`config.mk`:
```
export PLATFORM = ihp-sg13g2
export DESIGN_NAME = serial_sub
export DESIGN_NICKNAME = d
export VERILOG_FILES = /design/src/rtl/serial_sub.sv
export SDC_FILE = /design/constraint.sdc
export NUM_CORES = 1
export LEC_CHECK = 0
export ABC_AREA = 1
export BUFFER_PORTS_ARGS = -buffer_cell sg13g2_buf_4
export CAP_MARGIN = 20
export CELL_PAD_IN_SITES_DETAIL_PLACEMENT = 0
export CELL_PAD_IN_SITES_GLOBAL_PLACEMENT = 1
export CORE_MARGIN = 25
export CORE_UTILIZATION = 42
export DETAILED_ROUTE_END_ITERATION = 10
export MAX_ROUTING_LAYER = Metal4
export PLACE_DENSITY_LB_ADDON = 0.1
export REMOVE_ABC_BUFFERS = 1
export SLEW_MARGIN = 30
export SYNTH_ARGS = -nofsm -noshare
export SYNTH_HDL_FRONTEND = slang
export SYNTH_SLANG_ARGS = --single-unit
```
`constraint.sdc`:
```
create_clock -name clk -period 1.15 [get_ports clk]
set_clock_uncertainty 0.15 [all_clocks]
set_input_delay 0.0575 -clock clk [delete_from_list [all_inputs] [get_ports clk]]
set_output_delay 0.0575 -clock clk [all_outputs]
set_load 0.005 [all_outputs]
```
`src/rtl/serial_sub.sv`:
```
// Bit-serial subtractor: computes a - b one bit pair per cycle, LSB first,
// and reports the difference and final borrow with a one-cycle done pulse.
module serial_sub #(
   parameter int WIDTH = 8
) (
   input  logic             clk,
   input  logic             rst_n,
   input  logic             start,
   input  logic [WIDTH-1:0] a,
   input  logic [WIDTH-1:0] b,
   output logic [WIDTH-1:0] d,
   output logic             bout,
   output logic             busy,
   output logic             done
);

   // state | meaning
   // IDLE  | waiting for start; d/bout hold the last result
   // RUN   | one bit pair processed per cycle, WIDTH cycles
   // DONE  | result valid, done pulses for one cycle

   localparam int CW = $clog2(WIDTH) + 1;
   localparam logic [CW-1:0] LAST = CW'(WIDTH - 1);

   typedef enum logic [1:0] {
      IDLE = 2'd0,
      RUN  = 2'd1,
      DONE = 2'd2
   } state_t;

   state_t state;
   state_t state_next;

   logic [WIDTH-1:0] sh_a;
   logic [WIDTH-1:0] sh_b;
   logic [WIDTH-1:0] res;
   logic             br;
   logic [CW-1:0]    cnt;

   logic diff;
   logic br_next;
   logic last;

   assign diff    = sh_a[0] ^ sh_b[0] ^ br;
   assign br_next = (~sh_a[0] & sh_b[0]) | (~(sh_a[0] ^ sh_b[0]) & br);
   assign last    = (cnt == LAST);

   always_ff @(posedge clk or negedge rst_n) begin
      if (!rst_n) begin
         state <= IDLE;
      end else begin
         state <= state_next;
      end
   end

   always_comb begin
      state_next = state;
      busy       = 1'b0;
      done       = 1'b0;
      case (state)
         IDLE: begin
            if (start) begin
               state_next = RUN;
            end
         end
         RUN: begin
            busy = 1'b1;
            if (last) begin
               state_next = DONE;
            end
         end
         DONE: begin
            done       = 1'b1;
            state_next = IDLE;
         end
         default: begin
            state_next = IDLE;
         end
      endcase
   end

   // The result register is only touched in RUN, so it naturally holds the
   // finished difference through DONE and IDLE.
   always_ff @(posedge clk or negedge rst_n) begin
      if (!rst_n) begin
         sh_a <= '0;
         sh_b <= '0;
         res  <= '0;
         br   <= 1'b0;
         cnt  <= '0;
      end else begin
         if (state == IDLE && start) begin
            sh_a <= a;
            sh_b <= b;
            br   <= 1'b0;
            cnt  <= '0;
         end else if (state == RUN) begin
            sh_a <= sh_a >> 1;
            sh_b <= sh_b >> 1;
            res  <= {diff, res[WIDTH-1:1]};
            br   <= br_next;
            cnt  <= cnt + 1'b1;
         end
      end
   end

   assign d    = res;
   assign bout = br;

endmodule

```
# After elaboration in Yosys (flattened, before gate mapping)
# Index checks and enable logic that the tools add are counted.
# W data, S select, Z words.
dict set report totals {
  regBits 31
  in_bits 19
  output_inout_bits 11
  word_cells 38
}
dict set report classes {
  addsub 1
  eq_ne 5
  muxes 13
  bitwise 8
  n_reduce_logical 5
}
# op n
set ops {}
lappend ops {{$mux W8} 4}
lappend ops {{$mux W4} 2}
lappend ops {{$add A4 B1 Y4 const B} 1}
lappend ops {{$eq A4 B3 Y1 const B} 1}
lappend ops {{$mux W1} 4}
lappend ops {{$mux W2} 2}
lappend ops {{$ne A2 B2 Y1 const B} 2}
lappend ops {{$pmux W2 S2} 1}
lappend ops {{$reduce_and A2 Y1} 2}
lappend ops {{$not A1 Y1} 3}
lappend ops {{$and A1 B1 Y1} 2}
lappend ops {{$eq A2 B1 Y1 const B} 1}
lappend ops {{$eq A2 B2 Y1 const B} 1}
lappend ops {{$logic_not A2 Y1} 1}
lappend ops {{$reduce_bool A2 Y1} 1}
lappend ops {{$xor A1 B1 Y1} 2}
lappend ops {{$logic_and A1 B1 Y1} 1}
lappend ops {{$or A1 B1 Y1} 1}

# Depth between registers and ports, before layout
# Gate-level depths: netlist of the first run.
dict set report logic_depth {
  ltp_word 6
  ltp_mapped 7
  ltp_nobuf 7
}

# Least setup slack after synthesis of the first run
# OpenSTA, ideal clock, no wires.
dict set report synth_timing {
  path_kind {flip-flop to flip-flop}
  start {register state[1]}
  end {register cnt[1]}
  setup_time_ps 127
  arrival_ps 689
  required_ps 873
  slack_ps 184
  stages_incl_launch_ff 8
  n_path_buf 1
  synth_period_minus_slack_ps 966
  cell_sequence {dfrbpq_1 -> inv_1 -> nand2_2 -> inv_2 -> nor2_2 -> buf_4 -> nand2_1 -> o21ai_1}
}
dict set report synth_between {
  elab_chain_cells 3
  word_cells_on_any_way 5
  cone_classes {eq/ne (1); mux (1); reduce/logical (3)}
}
# element line
set synth_rtl {}
lappend synth_rtl {{start, declared} 31} ;# state_t state;
lappend synth_rtl {{start signal, assigned} 52} ;# state <= state_next;
lappend synth_rtl {{$logic_not A2 Y1} 92} ;# if (state == IDLE && start) begin
lappend synth_rtl {{$logic_and A1 B1 Y1} 92}
lappend synth_rtl {{$mux W4 / $reduce_bool A2 Y1 (equally long branches)} n/a}
lappend synth_rtl {{end signal, assigned} 102} ;# cnt <= cnt + 1'b1;
lappend synth_rtl {{end, declared} 38} ;# logic [CW-1:0] cnt;
# Several ways; a longest one is shown, not always the timed one.
# A chain may end at the register's enable or synchronous reset.

# Worst setup path after layout of the first run
dict set report layout_timing {
  start {input port start}
  end {register sh_a[7]}
}
dict set report layout_between {
  elab_chain_cells 2
  word_cells_on_any_way 3
  cone_classes {mux (1); reduce/logical (2)}
}
# element line
set layout_rtl {}
lappend layout_rtl {{start, declared} 8} ;# input logic start,
lappend layout_rtl {{$logic_and A1 B1 Y1 *} 92}
lappend layout_rtl {{$mux W8 / $reduce_bool A2 Y1 (equally long branches)} n/a}
lappend layout_rtl {{end signal, assigned} 98} ;# sh_a <= sh_a >> 1;
lappend layout_rtl {{end, declared} 34} ;# logic [WIDTH-1:0] sh_a;
# Every way passes the cells marked *; elsewhere a longest branch is shown, timed or not.

==> results of run 1 <==
==> final timing paths <==
kind,end,slack (ps),cells past startpoint
hold reg to reg,cnt[3],150,2
setup reg to reg,d[0],70,5
hold / removal,cnt[3],150,2
max in group asynchronous,d[0],290,3
min in group asynchronous,state[1],270,2
setup / recovery,sh_a[7],70,8
==> layout make-up <==
type,instances,area share
sequential,31,0.4368
inverter,13,0.02192
clock buffer,9,0.03758
timing repair buffer,61,0.2469
multi-input combinational,110,0.2552
clock inverter,1,0.001566
==> worst register-to-register path: cells and delay by family (launching register included) <==
kind,cells,stage delay (ps)
buffers and inverters,3,370
DFF,1,190
muxes,1,190
and+or+nand+nor,1,60
==> logic make-up after synthesis <==
family,count (synthesis)
flops,31
mux,1
simple gates,97
buf+inv,18
compound gates,12
==> power by group <==
group	total [mW]	switching, mW	internal, mW
Combinational	1.21	0.578	0.634
Clock	0.529	0.241	0.288
Sequential	2.33	0.185	2.14
Total	4.07	1.00	3.06
==> sequential cells by signal (all words and copies together) (netlist names) <==
register,cells
d,8
sh_a,8
sh_b,8
cnt,4
state,2
bout,1
==> stage by stage <==
stage / hold slack [ps] / instance area, um^2 / cells / utilization / power (mW)
finish: 146.0 / 3476 / 225 / 0.5988 / 4.068
global route: 170.5 / 3476 / 225 / 0.5988 / 4.348
CTS: 151.6 / 3451 / 224 / 0.5944 / 4.077
detailed placement: 77.93 / 3016 / 196 / 0.5194 / 3.493
global placement: 78.29 / 3016 / 196 / 0.5194 / 3.460
floorplan: 4.508 / 2478 / 154 / - / 2.927
==> routing by layer <==
| layer | up-vias | GRT usage |
|---|---|---|
| Metal1 | 657 | - |
| Metal2 | 484 | 0.09892 |
| Metal3 | 7 | 0.06716 |
| Metal4 | 0 | 0 |
| Metal5 | - | - |
==> placed cells by master, fill, tap and decap left out, drive strengths merged <==
master / count
a21oi: 5
a22oi: 1
buf: 52
dfrbpq: 31
dlygate4sd3: 18
inv: 14
mux2: 1
nand2: 69
nand2b: 1
nand3: 17
nand3b: 1
nor2: 8
nor3: 1
o21ai: 6
==> timing repair <==
action	CTS	global route
hold buffers	18	0
hold endpoints to repair	20	0
pin swaps	0	1
setup endpoints to repair	1	6
setup buffers	0	1
gates cloned	0	0
resized for setup	1	4
==> run_results.csv, run 1 <==
group,metric,value,unit
yosys,synthFlopType,"dfrbpq_1",
die,die_area,16270,um^2
die,die_h,127.5,um
detailed_routing,wl_metal2,2.398,mm
final_layout,drive_gt1_frac,0.2178,
timing,achievable-frequency,0.9293,GHz
clock_tree,clock_latency,210,ps
die,rows,20,
setup_path,crit_chain,"dlygate4sd3_1 > buf_4 > inv_1 > nor3_2 > buf_2 > buf_2 > nand2_1 > o21ai_1",
yosys,ys_warn_count,1,
clock_tree,cts-root-buf,"buf_4",
timing,rsz0062_at_grt,"no",
clock_tree,htreeDepth,3,
power_and_ir_drop,power_density,1170,nW/um^2
hold_path,min_path_type,"reg -> reg",
global_routing,grt_antenna_before_repair,0,
setup_path,critical_path.top_delay_family,"buffers and inverters",
clock_tree,clock_path_buffers,2,
detailed_routing,drt_iter0_drc,48,
yosys,synth_top_area_frac,0.6013,
setup_path,crit_top_cell,"buf_2",
yosys,synth-simple-area-share,0.3003,
detailed_routing,num_vias,1148,
final_layout,fillerInstances,303,
global_routing,grt_pass1_vias,1234,
setup_path,critPathCaptureType,"flop",
setup_path,worstSetupPathType,"in -> reg",
detailed_routing,drc,0,
yosys,synth.area.top_cells,"dfrbpq_1 60%, nand2_1 20%, nand3_1 6.1%, inv_1 2.6%, o21ai_1 2.2%",
placed_design,dp_hpwl,3.289,mm
yosys,synth.avg_cell_area,15.88,um^2
detailed_routing,wl_per_cell,19.50,um
die,fp.coreArea,5806,um^2
final_layout,synthToLayoutAreaGrowth,37.64,%
detailed_routing,first_pass_iters,4,
die,die_w,127.5,um
global_routing,grt_max_degree,9,
timing,finalSetupViolCount,0,
yosys,synth_comb_area_leader,"simple AND/OR/NAND/NOR gates",
global_routing,grt_pass1_wl,7.092,mm
yosys,netlist_area,2526,um^2
setup_path,crit_buf_inv,5,
die,start_util,0.4350,
clock_tree,cts_tree,"done",
setup_path,crit_arrival,1010,ps
timing,min_period,1076,ps
yosys,yosysSeqAreaShare,0.6013,
setup_path,crit_required,1080,ps
hold_path,min_from,"cnt[3]",
yosys,yosysMostFrequentCell,"nand2_1",
detailed_routing,dr_wl_metal3,1.955,mm
setup_path,critPathMaxFanout,8,
final_layout,num_antenna_cells,0,
placed_design,io_buffer_count,29,
die,ios,30,
power_and_ir_drop,leakage,171.4,nW
global_routing,grt_usage,0.05646,
setup_path,r2r_start,"state[1]",
detailed_routing,highest_layer,"Metal4",
timing,hold_viol,0,
yosys,ys_types,18,
setup_path,cp_slowest_cell,"dlygate4sd3_1",
die,n_tap_cell,0,
status,status,"complete, no violations",
detailed_routing,postRouteAntennaNets,0,
timing,worstMarginPinSlew,230.3,ps
placed_design,place_ws,95.54,ps
setup_path,startpoint_type,"input port",
setup_path,cpPeakStageDelay,350,ps
yosys,synth_compound_area_frac,0.04381,
setup_path,startpoint,"start",
timing,slew_headroom,0.9082,
detailed_routing,wl_metal4,34,um
global_routing,grt_overflow,0,
final_layout,register_area,1519,um^2
detailed_routing,vias_per_cell,5.102,
timing,drv_fanout,0,
power_and_ir_drop,peakVddDrop,17560,uV
placed_design,gp_congestion,0.6083,
yosys,syn_inst,159,
final_layout,multi_input_area,887.2,um^2
yosys,synth_xor_area_frac,0,
clock_tree,cts.clk_slew.worst_paths,40,ps
timing,final.setup.tns,0,ps
timing,timing.final.ws_setup,73.87,ps
yosys,synth.top_cells.by_count,"68 x nand2_1, 31 x dfrbpq_1, 17 x nand3_1",
clock_tree,cts_sinks,31,
yosys,synth.ff_latch_count,31,
timing,slew_violations,0,
detailed_routing,wirelength,4.387,mm
yosys,muxShareOfSynthArea,0.007184,
timing,fin_crit_sh,0.9358,
run,cap_violations,0,
clock_tree,cts_made_buffers,9,
final_layout,final_nets,245,
yosys,synth_top_area_cell,"dfrbpq_1",
Note: power is estimated with default switching activity, not from simulation.
==> inputs of run 2 (changes only) <==
Settings changed: CORE_MARGIN 25 to 22.
==> run 2 against run 1 <==
Against the previous run: largest power group unchanged; non-clock buffer count increased by 3; critical endpoint unchanged; first-iteration DRC count rose by 21%; utilization down 0.40 points; critical path type unchanged; power decreased by 0.82%; die area shrank 9.2%; clock-buffer cell count stayed put; setup slack worse by 11 ps; clock power is 0.9% lower; critical path depth fell by 1.
==> run_results.csv, run 2 (synthesis gave the netlist of run 1 again) <==
group,metric,value,unit
final_layout,final_nets,248,
timing,hold_viol,0,
clock_tree,post-cts-setup-buffers,0,
hold_path,min_from,"cnt[2]",
die,rows,20,
setup_path,startpoint_type,"input port",
clock_tree,htreeDepth,3,
timing,slew_headroom,0.9105,
die,ios,30,
clock_tree,cts-root-buf,"buf_4",
clock_tree,cts_made_buffers,9,
setup_path,r2r_start,"state[1]",
detailed_routing,postRouteAntennaNets,0,
clock_tree,cts_tree,"done",
setup_path,worstSetupPathType,"in -> reg",
placed_design,io_buffer_count,29,
setup_path,r2r_cells,6,
placed_design,gp_congestion,0.5983,
global_routing,grt_usage,0.06724,
detailed_routing,vias_per_cell,5.092,
die,start_util,0.4323,
setup_path,r2r-end,"d[5]",
detailed_routing,wl_metal4,27,um
setup_path,crit_arrival,1020,ps
setup_path,crit_required,1080,ps
final_layout,fillerInstances,322,
run,cap_violations,0,
detailed_routing,first_pass_iters,4,
timing,worstMarginPinSlew,224.5,ps
die,fp.coreArea,5842,um^2
clock_tree,cts_sinks,31,
power_and_ir_drop,leakage,171.7,nW
timing,fin_crit_sh,0.9449,
timing,drv_fanout,0,
clock_tree,clock_path_buffers,2,
final_layout,num_antenna_cells,0,
die,n_tap_cell,0,
clock_tree,cts.clk_slew.worst_paths,40,ps
detailed_routing,num_vias,1161,
final_layout,synthToLayoutAreaGrowth,37.57,%
timing,min_period,1087,ps
status,status,"complete, no violations",
global_routing,grt_antenna_before_repair,0,
detailed_routing,wl_per_cell,20.14,um
die,die_w,121.5,um
detailed_routing,drt_iter0_drc,58,
timing,slew_violations,0,
die,die_h,121.5,um
hold_path,hold_depth,2,
placed_design,place_ws,109.2,ps
detailed_routing,drc,0,
final_layout,final_common_cell,"nand2_1",
detailed_routing,dr_wl_metal3,1.824,mm
setup_path,critPathCaptureType,"flop",
placed_design,dp_hpwl,3.506,mm
power_and_ir_drop,peakVddDrop,7626,uV
timing,achievable-frequency,0.9203,GHz
die,die_area,14770,um^2
global_routing,grt_max_degree,9,
power_and_ir_drop,power_density,1161,nW/um^2
hold_path,min_path_type,"reg -> reg",
hold_path,min_to,"cnt[2]",
global_routing,grt_pass1_wl,7.552,mm
final_layout,layout_common_cells,"68 x nand2_1, 41 x buf_4, 31 x dfrbpq_1, 18 x dlygate4sd3_1, 17 x nand3_1",
detailed_routing,wirelength,4.591,mm
global_routing,grt_pass1_vias,1238,
detailed_routing,wl_metal2,2.738,mm
clock_tree,clock_latency,210,ps
setup_path,reg2reg_slack,80,ps
global_routing,grt_overflow,0,
setup_path,critPathMaxFanout,8,
timing,rsz0062_at_grt,"no",
final_layout,drive_gt1_frac,0.1974,
timing,hold_slack,150.8,ps
timing,finalSetupViolCount,0,
timing,final.setup.tns,0,ps
timing,timing.final.ws_setup,63.36,ps
==> run 2: how the worst max path moves through the flow <==
stage,start,end,depth (start not counted)
2_1_floorplan,state[1],sh_a[0],6
3_3_place_gp,state[1],d[4],6
3_5_place_dp,state[1],d[4],6
4_1_cts,start,sh_a[1],8
5_1_grt,start,sh_b[7],7
6_report,start,sh_a[7],7
==> run 2: area by class of cell <==
class                      instances  area (um^2)  area share
clock buffer                       9        130.6     0.03760
clock inverter                     1        5.443    0.001567
inverter                          13        72.58     0.02089
multi-input combinational        110        887.2      0.2554
sequential                        31         1519      0.4371
timing repair buffer              64        860.0      0.2475
==> run 2: worst max-delay path, cell delays in order <==
cell,delay [ps]
dlygate4sd3_1,350
buf_4,90
inv_1,40
nor3_2,150
buf_1,200
nand2_1,90
o21ai_1,40
==> run 2: timing repair <==
action,CTS,global route
resized for setup,0,2
hold buffers,18,0
hold endpoints to repair,24,0
endpoints found under the setup margin,0,2
==> run 2: layer usage <==
| metal | track usage | share of wire | vias up |
|---|---|---|---|
| Metal1 | - | - | 663 |
| Metal5 | - | 0 | - |
| Metal4 | 0 | 0.0059 | 0 |
| Metal3 | 0.06829 | 0.40 | 5 |
| Metal2 | 0.1331 | 0.60 | 493 |
==> run 2: per-stage QoR <==
step	total power, mW	area, um^2	std cells	utilization
3_5_place_dp	3.503	3034	200	0.5193
5_1_grt	4.303	3475	228	0.5947
2_1_floorplan	2.927	2478	154	-
6_report	4.035	3475	228	0.5947
4_1_cts	4.075	3464	228	0.5929
3_3_place_gp	3.451	3034	200	0.5193
==> run 2: report_power, final <==
group,switching (mW),internal [mW]
logic,0.581,0.596
clock network,0.236,0.288
registers,0.190,2.14
==> inputs of run 3 (changes only) <==
Settings changed: ABC_AREA 1 to not set, CORE_ASPECT_RATIO set to 0.6, CORE_UTILIZATION 42 to 37, MAX_ROUTING_LAYER Metal4 to not set.
==> run 3 against run 2 <==
Against the previous run: power shrank 9.7%; maximum frequency grew 2.9%; synthesized cell count shrank 21%; non-clock buffer count shrank 1; wire length grew 5.3%; critical path depth shrank 2; synthesized area shrank 0.29%; sequential share of layout area grew 1.5 points; utilization shrank 7.1 points; sequential power shrank 5%; die area grew 9.9%; cell count shrank 16%.
==> run_results.csv, run 3 <==
group,metric,value,unit
global_routing,use_metal4,0,
yosys,synthFlopType,"dfrbpq_1",
timing,rsz0062_at_grt,"no",
yosys,synth_top_area_frac,0.6032,
timing,timing.final.ws_setup,94.21,ps
hold_path,min_path_type,"in -> reg",
die,n_tap_cell,0,
clock_tree,cts-root-buf,"buf_4",
setup_path,r2r_start,"state[0]",
final_layout,num_antenna_cells,0,
global_routing,grt_pass1_wl,7.704,mm
yosys,ys_types,21,
power_and_ir_drop,power_density,1085,nW/um^2
die,fp.coreArea,6416,um^2
die,die_h,107.9,um
detailed_routing,wirelength,4.835,mm
yosys,synth_top_area_cell,"dfrbpq_1",
global_routing,busiest_layer,"Metal2",
timing,fin_crit_sh,0.9181,
setup_path,startpoint,"state[0]",
yosys,muxShareOfSynthArea,0.05045,
yosys,synth_comb_area_leader,"compound AO/OA/AOI/OAI gates",
global_routing,grt_pass1_vias,1213,
detailed_routing,vias_per_cell,5.838,
setup_path,endpoint,"sh_a[5]",
setup_path,crit_arrival,990,ps
detailed_routing,first_pass_iters,4,
clock_tree,htreeDepth,3,
run,cap_violations,0,
die,start_util,0.3925,
timing,slew_headroom,0.9064,
yosys,synth-simple-area-share,0.1045,
detailed_routing,postRouteAntennaNets,0,
power_and_ir_drop,peakVddDrop,10580,uV
timing,finalSetupViolCount,0,
clock_tree,cts_tree,"done",
yosys,ys_warn_count,1,
global_routing,grt_max_degree,9,
timing,achievable-frequency,0.9472,GHz
timing,drv_fanout,0,
die,ios,30,
yosys,synth.avg_cell_area,19.99,um^2
final_layout,final_core_util,0.5235,
placed_design,gp_congestion,0.4838,
timing,min_period,1056,ps
yosys,netlist_area,2518,um^2
clock_tree,clock_path_buffers,2,
clock_tree,cts.clk_slew.worst_paths,40,ps
die,die_w,150.5,um
yosys,synth_xor_area_frac,0.01153,
status,status,"complete, no violations",
global_routing,grt_antenna_before_repair,0,
power_and_ir_drop,leakage,217.9,nW
setup_path,worstSetupPathType,"reg -> reg",
setup_path,startpoint_type,"flop",
power_and_ir_drop,power_frac_seq,0.606,
setup_path,r2r_cells,5,
yosys,syn_inst,126,
yosys,synth_compound_area_frac,0.1597,
yosys,synth.ff_latch_count,31,
placed_design,place_ws,92.28,ps
timing,slew_violations,0,
power_and_ir_drop,pwr-share-comb,0.247,
global_routing,use_metal2,0.1137,
setup_path,r2r-end,"sh_a[5]",
yosys,yosysSeqAreaShare,0.6032,
final_layout,layout_common_cells,"39 x buf_4, 31 x dfrbpq_1, 21 x o21ai_1, 18 x nand2_1",
final_layout,final_nets,211,
die,die_area,16240,um^2
final_layout,final_common_cell,"buf_4",
clock_tree,clock_latency,220,ps
placed_design,io_buffer_count,29,
final_layout,drive_gt1_frac,0.2356,
timing,hold_viol,0,
setup_path,crit_required,1080,ps
global_routing,metal3_usage,0.07290,
detailed_routing,drt_iter0_drc,36,
yosys,synth.area.top_cells,"dfrbpq_1 60%, o21ai_1 7.6%, a22oi_1 7.3%, nand2_1 5.2%, mux2_1 5.0%",
power_and_ir_drop,internal_power,2.829,mW
setup_path,critPathCaptureType,"flop",
power_and_ir_drop,clkPwrFrac,0.148,
global_routing,grt_overflow,0,
die,rows,16,
placed_design,dp_hpwl,3.643,mm
timing,worstMarginPinSlew,234.6,ps
setup_path,critPathMaxFanout,6,
yosys,yosysMostFrequentCell,"dfrbpq_1",
detailed_routing,drc,0,
power_and_ir_drop,p_sw,815.5,uW
clock_tree,post-cts-setup-buffers,0,
yosys,synth.top_cells.by_count,"31 x dfrbpq_1, 21 x o21ai_1, 18 x nand2_1",
detailed_routing,wl_per_cell,25.31,um
global_routing,grt_usage,0.04526,
clock_tree,cts_made_buffers,9,
power_and_ir_drop,p_sw_frac,0.2238,
final_layout,synthToLayoutAreaGrowth,33.36,%
detailed_routing,num_vias,1115,
clock_tree,cts_sinks,31,
setup_path,reg2reg_slack,90,ps
-- run 3: cell families after synthesis --
logic type	after synthesis
muxes	7
DFF	31
AOI/OAI and AO/OA	41
and+or+nand+nor	32
buffers and inverters	13
xor gates and xnor gates	2
-- run 3: cell type report --
type / instances / area (um^2)
Clock inverter: 1 / 5.443
Fill cell: 349 / 3057
Inverter: 5 / 32.66
Multi-Input combinational cell: 82 / 821.9
Clock buffer: 9 / 130.6
Timing Repair Buffer: 63 / 849.1
Sequential cell: 31 / 1519
-- run 3: worst max-delay path, cell delays in order, from the launching register on --
cell and delay [ps]:
dfrbpq_1 220, o21ai_1 140, buf_1 160, buf_1 130, nand2_1 70, o21ai_1 50
-- run 3: worst min path at each step --
stage / start / endpoint / slack [ps] / cells after the start
after detailed placement: b[7] / sh_b[7] / 90 / 3
after CTS: start / sh_a[3] / 50 / 4
final: start / sh_a[4] / 60 / 4
after global routing: start / sh_a[4] / 70 / 4
after floorplan: rst_n / bout / 5 / 0
after global placement: a[7] / sh_a[7] / 90 / 3
-- run 3: power groups by stage --
stage / Clock [mW] / Combinational, mW / Sequential [mW]
CTS: 0.549 / 0.918 / 2.21
floorplan: 0 / 0.432 / 2.20
detailed placement: 0 / 0.875 / 2.23
global route: 0.605 / 1.00 / 2.24
global placement: 0 / 0.851 / 2.21
finish: 0.538 / 0.900 / 2.21
-- run 3: layer usage --
metal | wire, um | part of all wire | vias to the layer above
Metal1 | - | - | 599
Metal4 | 60 | 0.012 | 0
Metal5 | 0 | 0 | -
Metal3 | 2196 | 0.45 | 17
Metal2 | 2578 | 0.53 | 499
-- run 3: stage by stage --
stage | hold slack [ps] | setup TNS (ps) | instance area (um^2) | cells | power (mW)
3_5_place_dp | 94.59 | 0 | 2943 | 164 | 3.104
5_1_grt | 71.20 | 0 | 3358 | 191 | 3.847
3_3_place_gp | 91.48 | 0 | 2943 | 164 | 3.061
2_1_floorplan | 4.508 | -5129 | 2373 | 118 | 2.628
4_1_cts | 53.72 | 0 | 3357 | 191 | 3.679
6_report | 62.85 | 0 | 3358 | 191 | 3.644
-- run 3: timing repair --
item | in CTS | in global routing
hold buffers | 17 | 0
resized for setup | 0 | 1
endpoints found under the hold margin | 19 | 0
endpoints found under the setup margin | 0 | 1
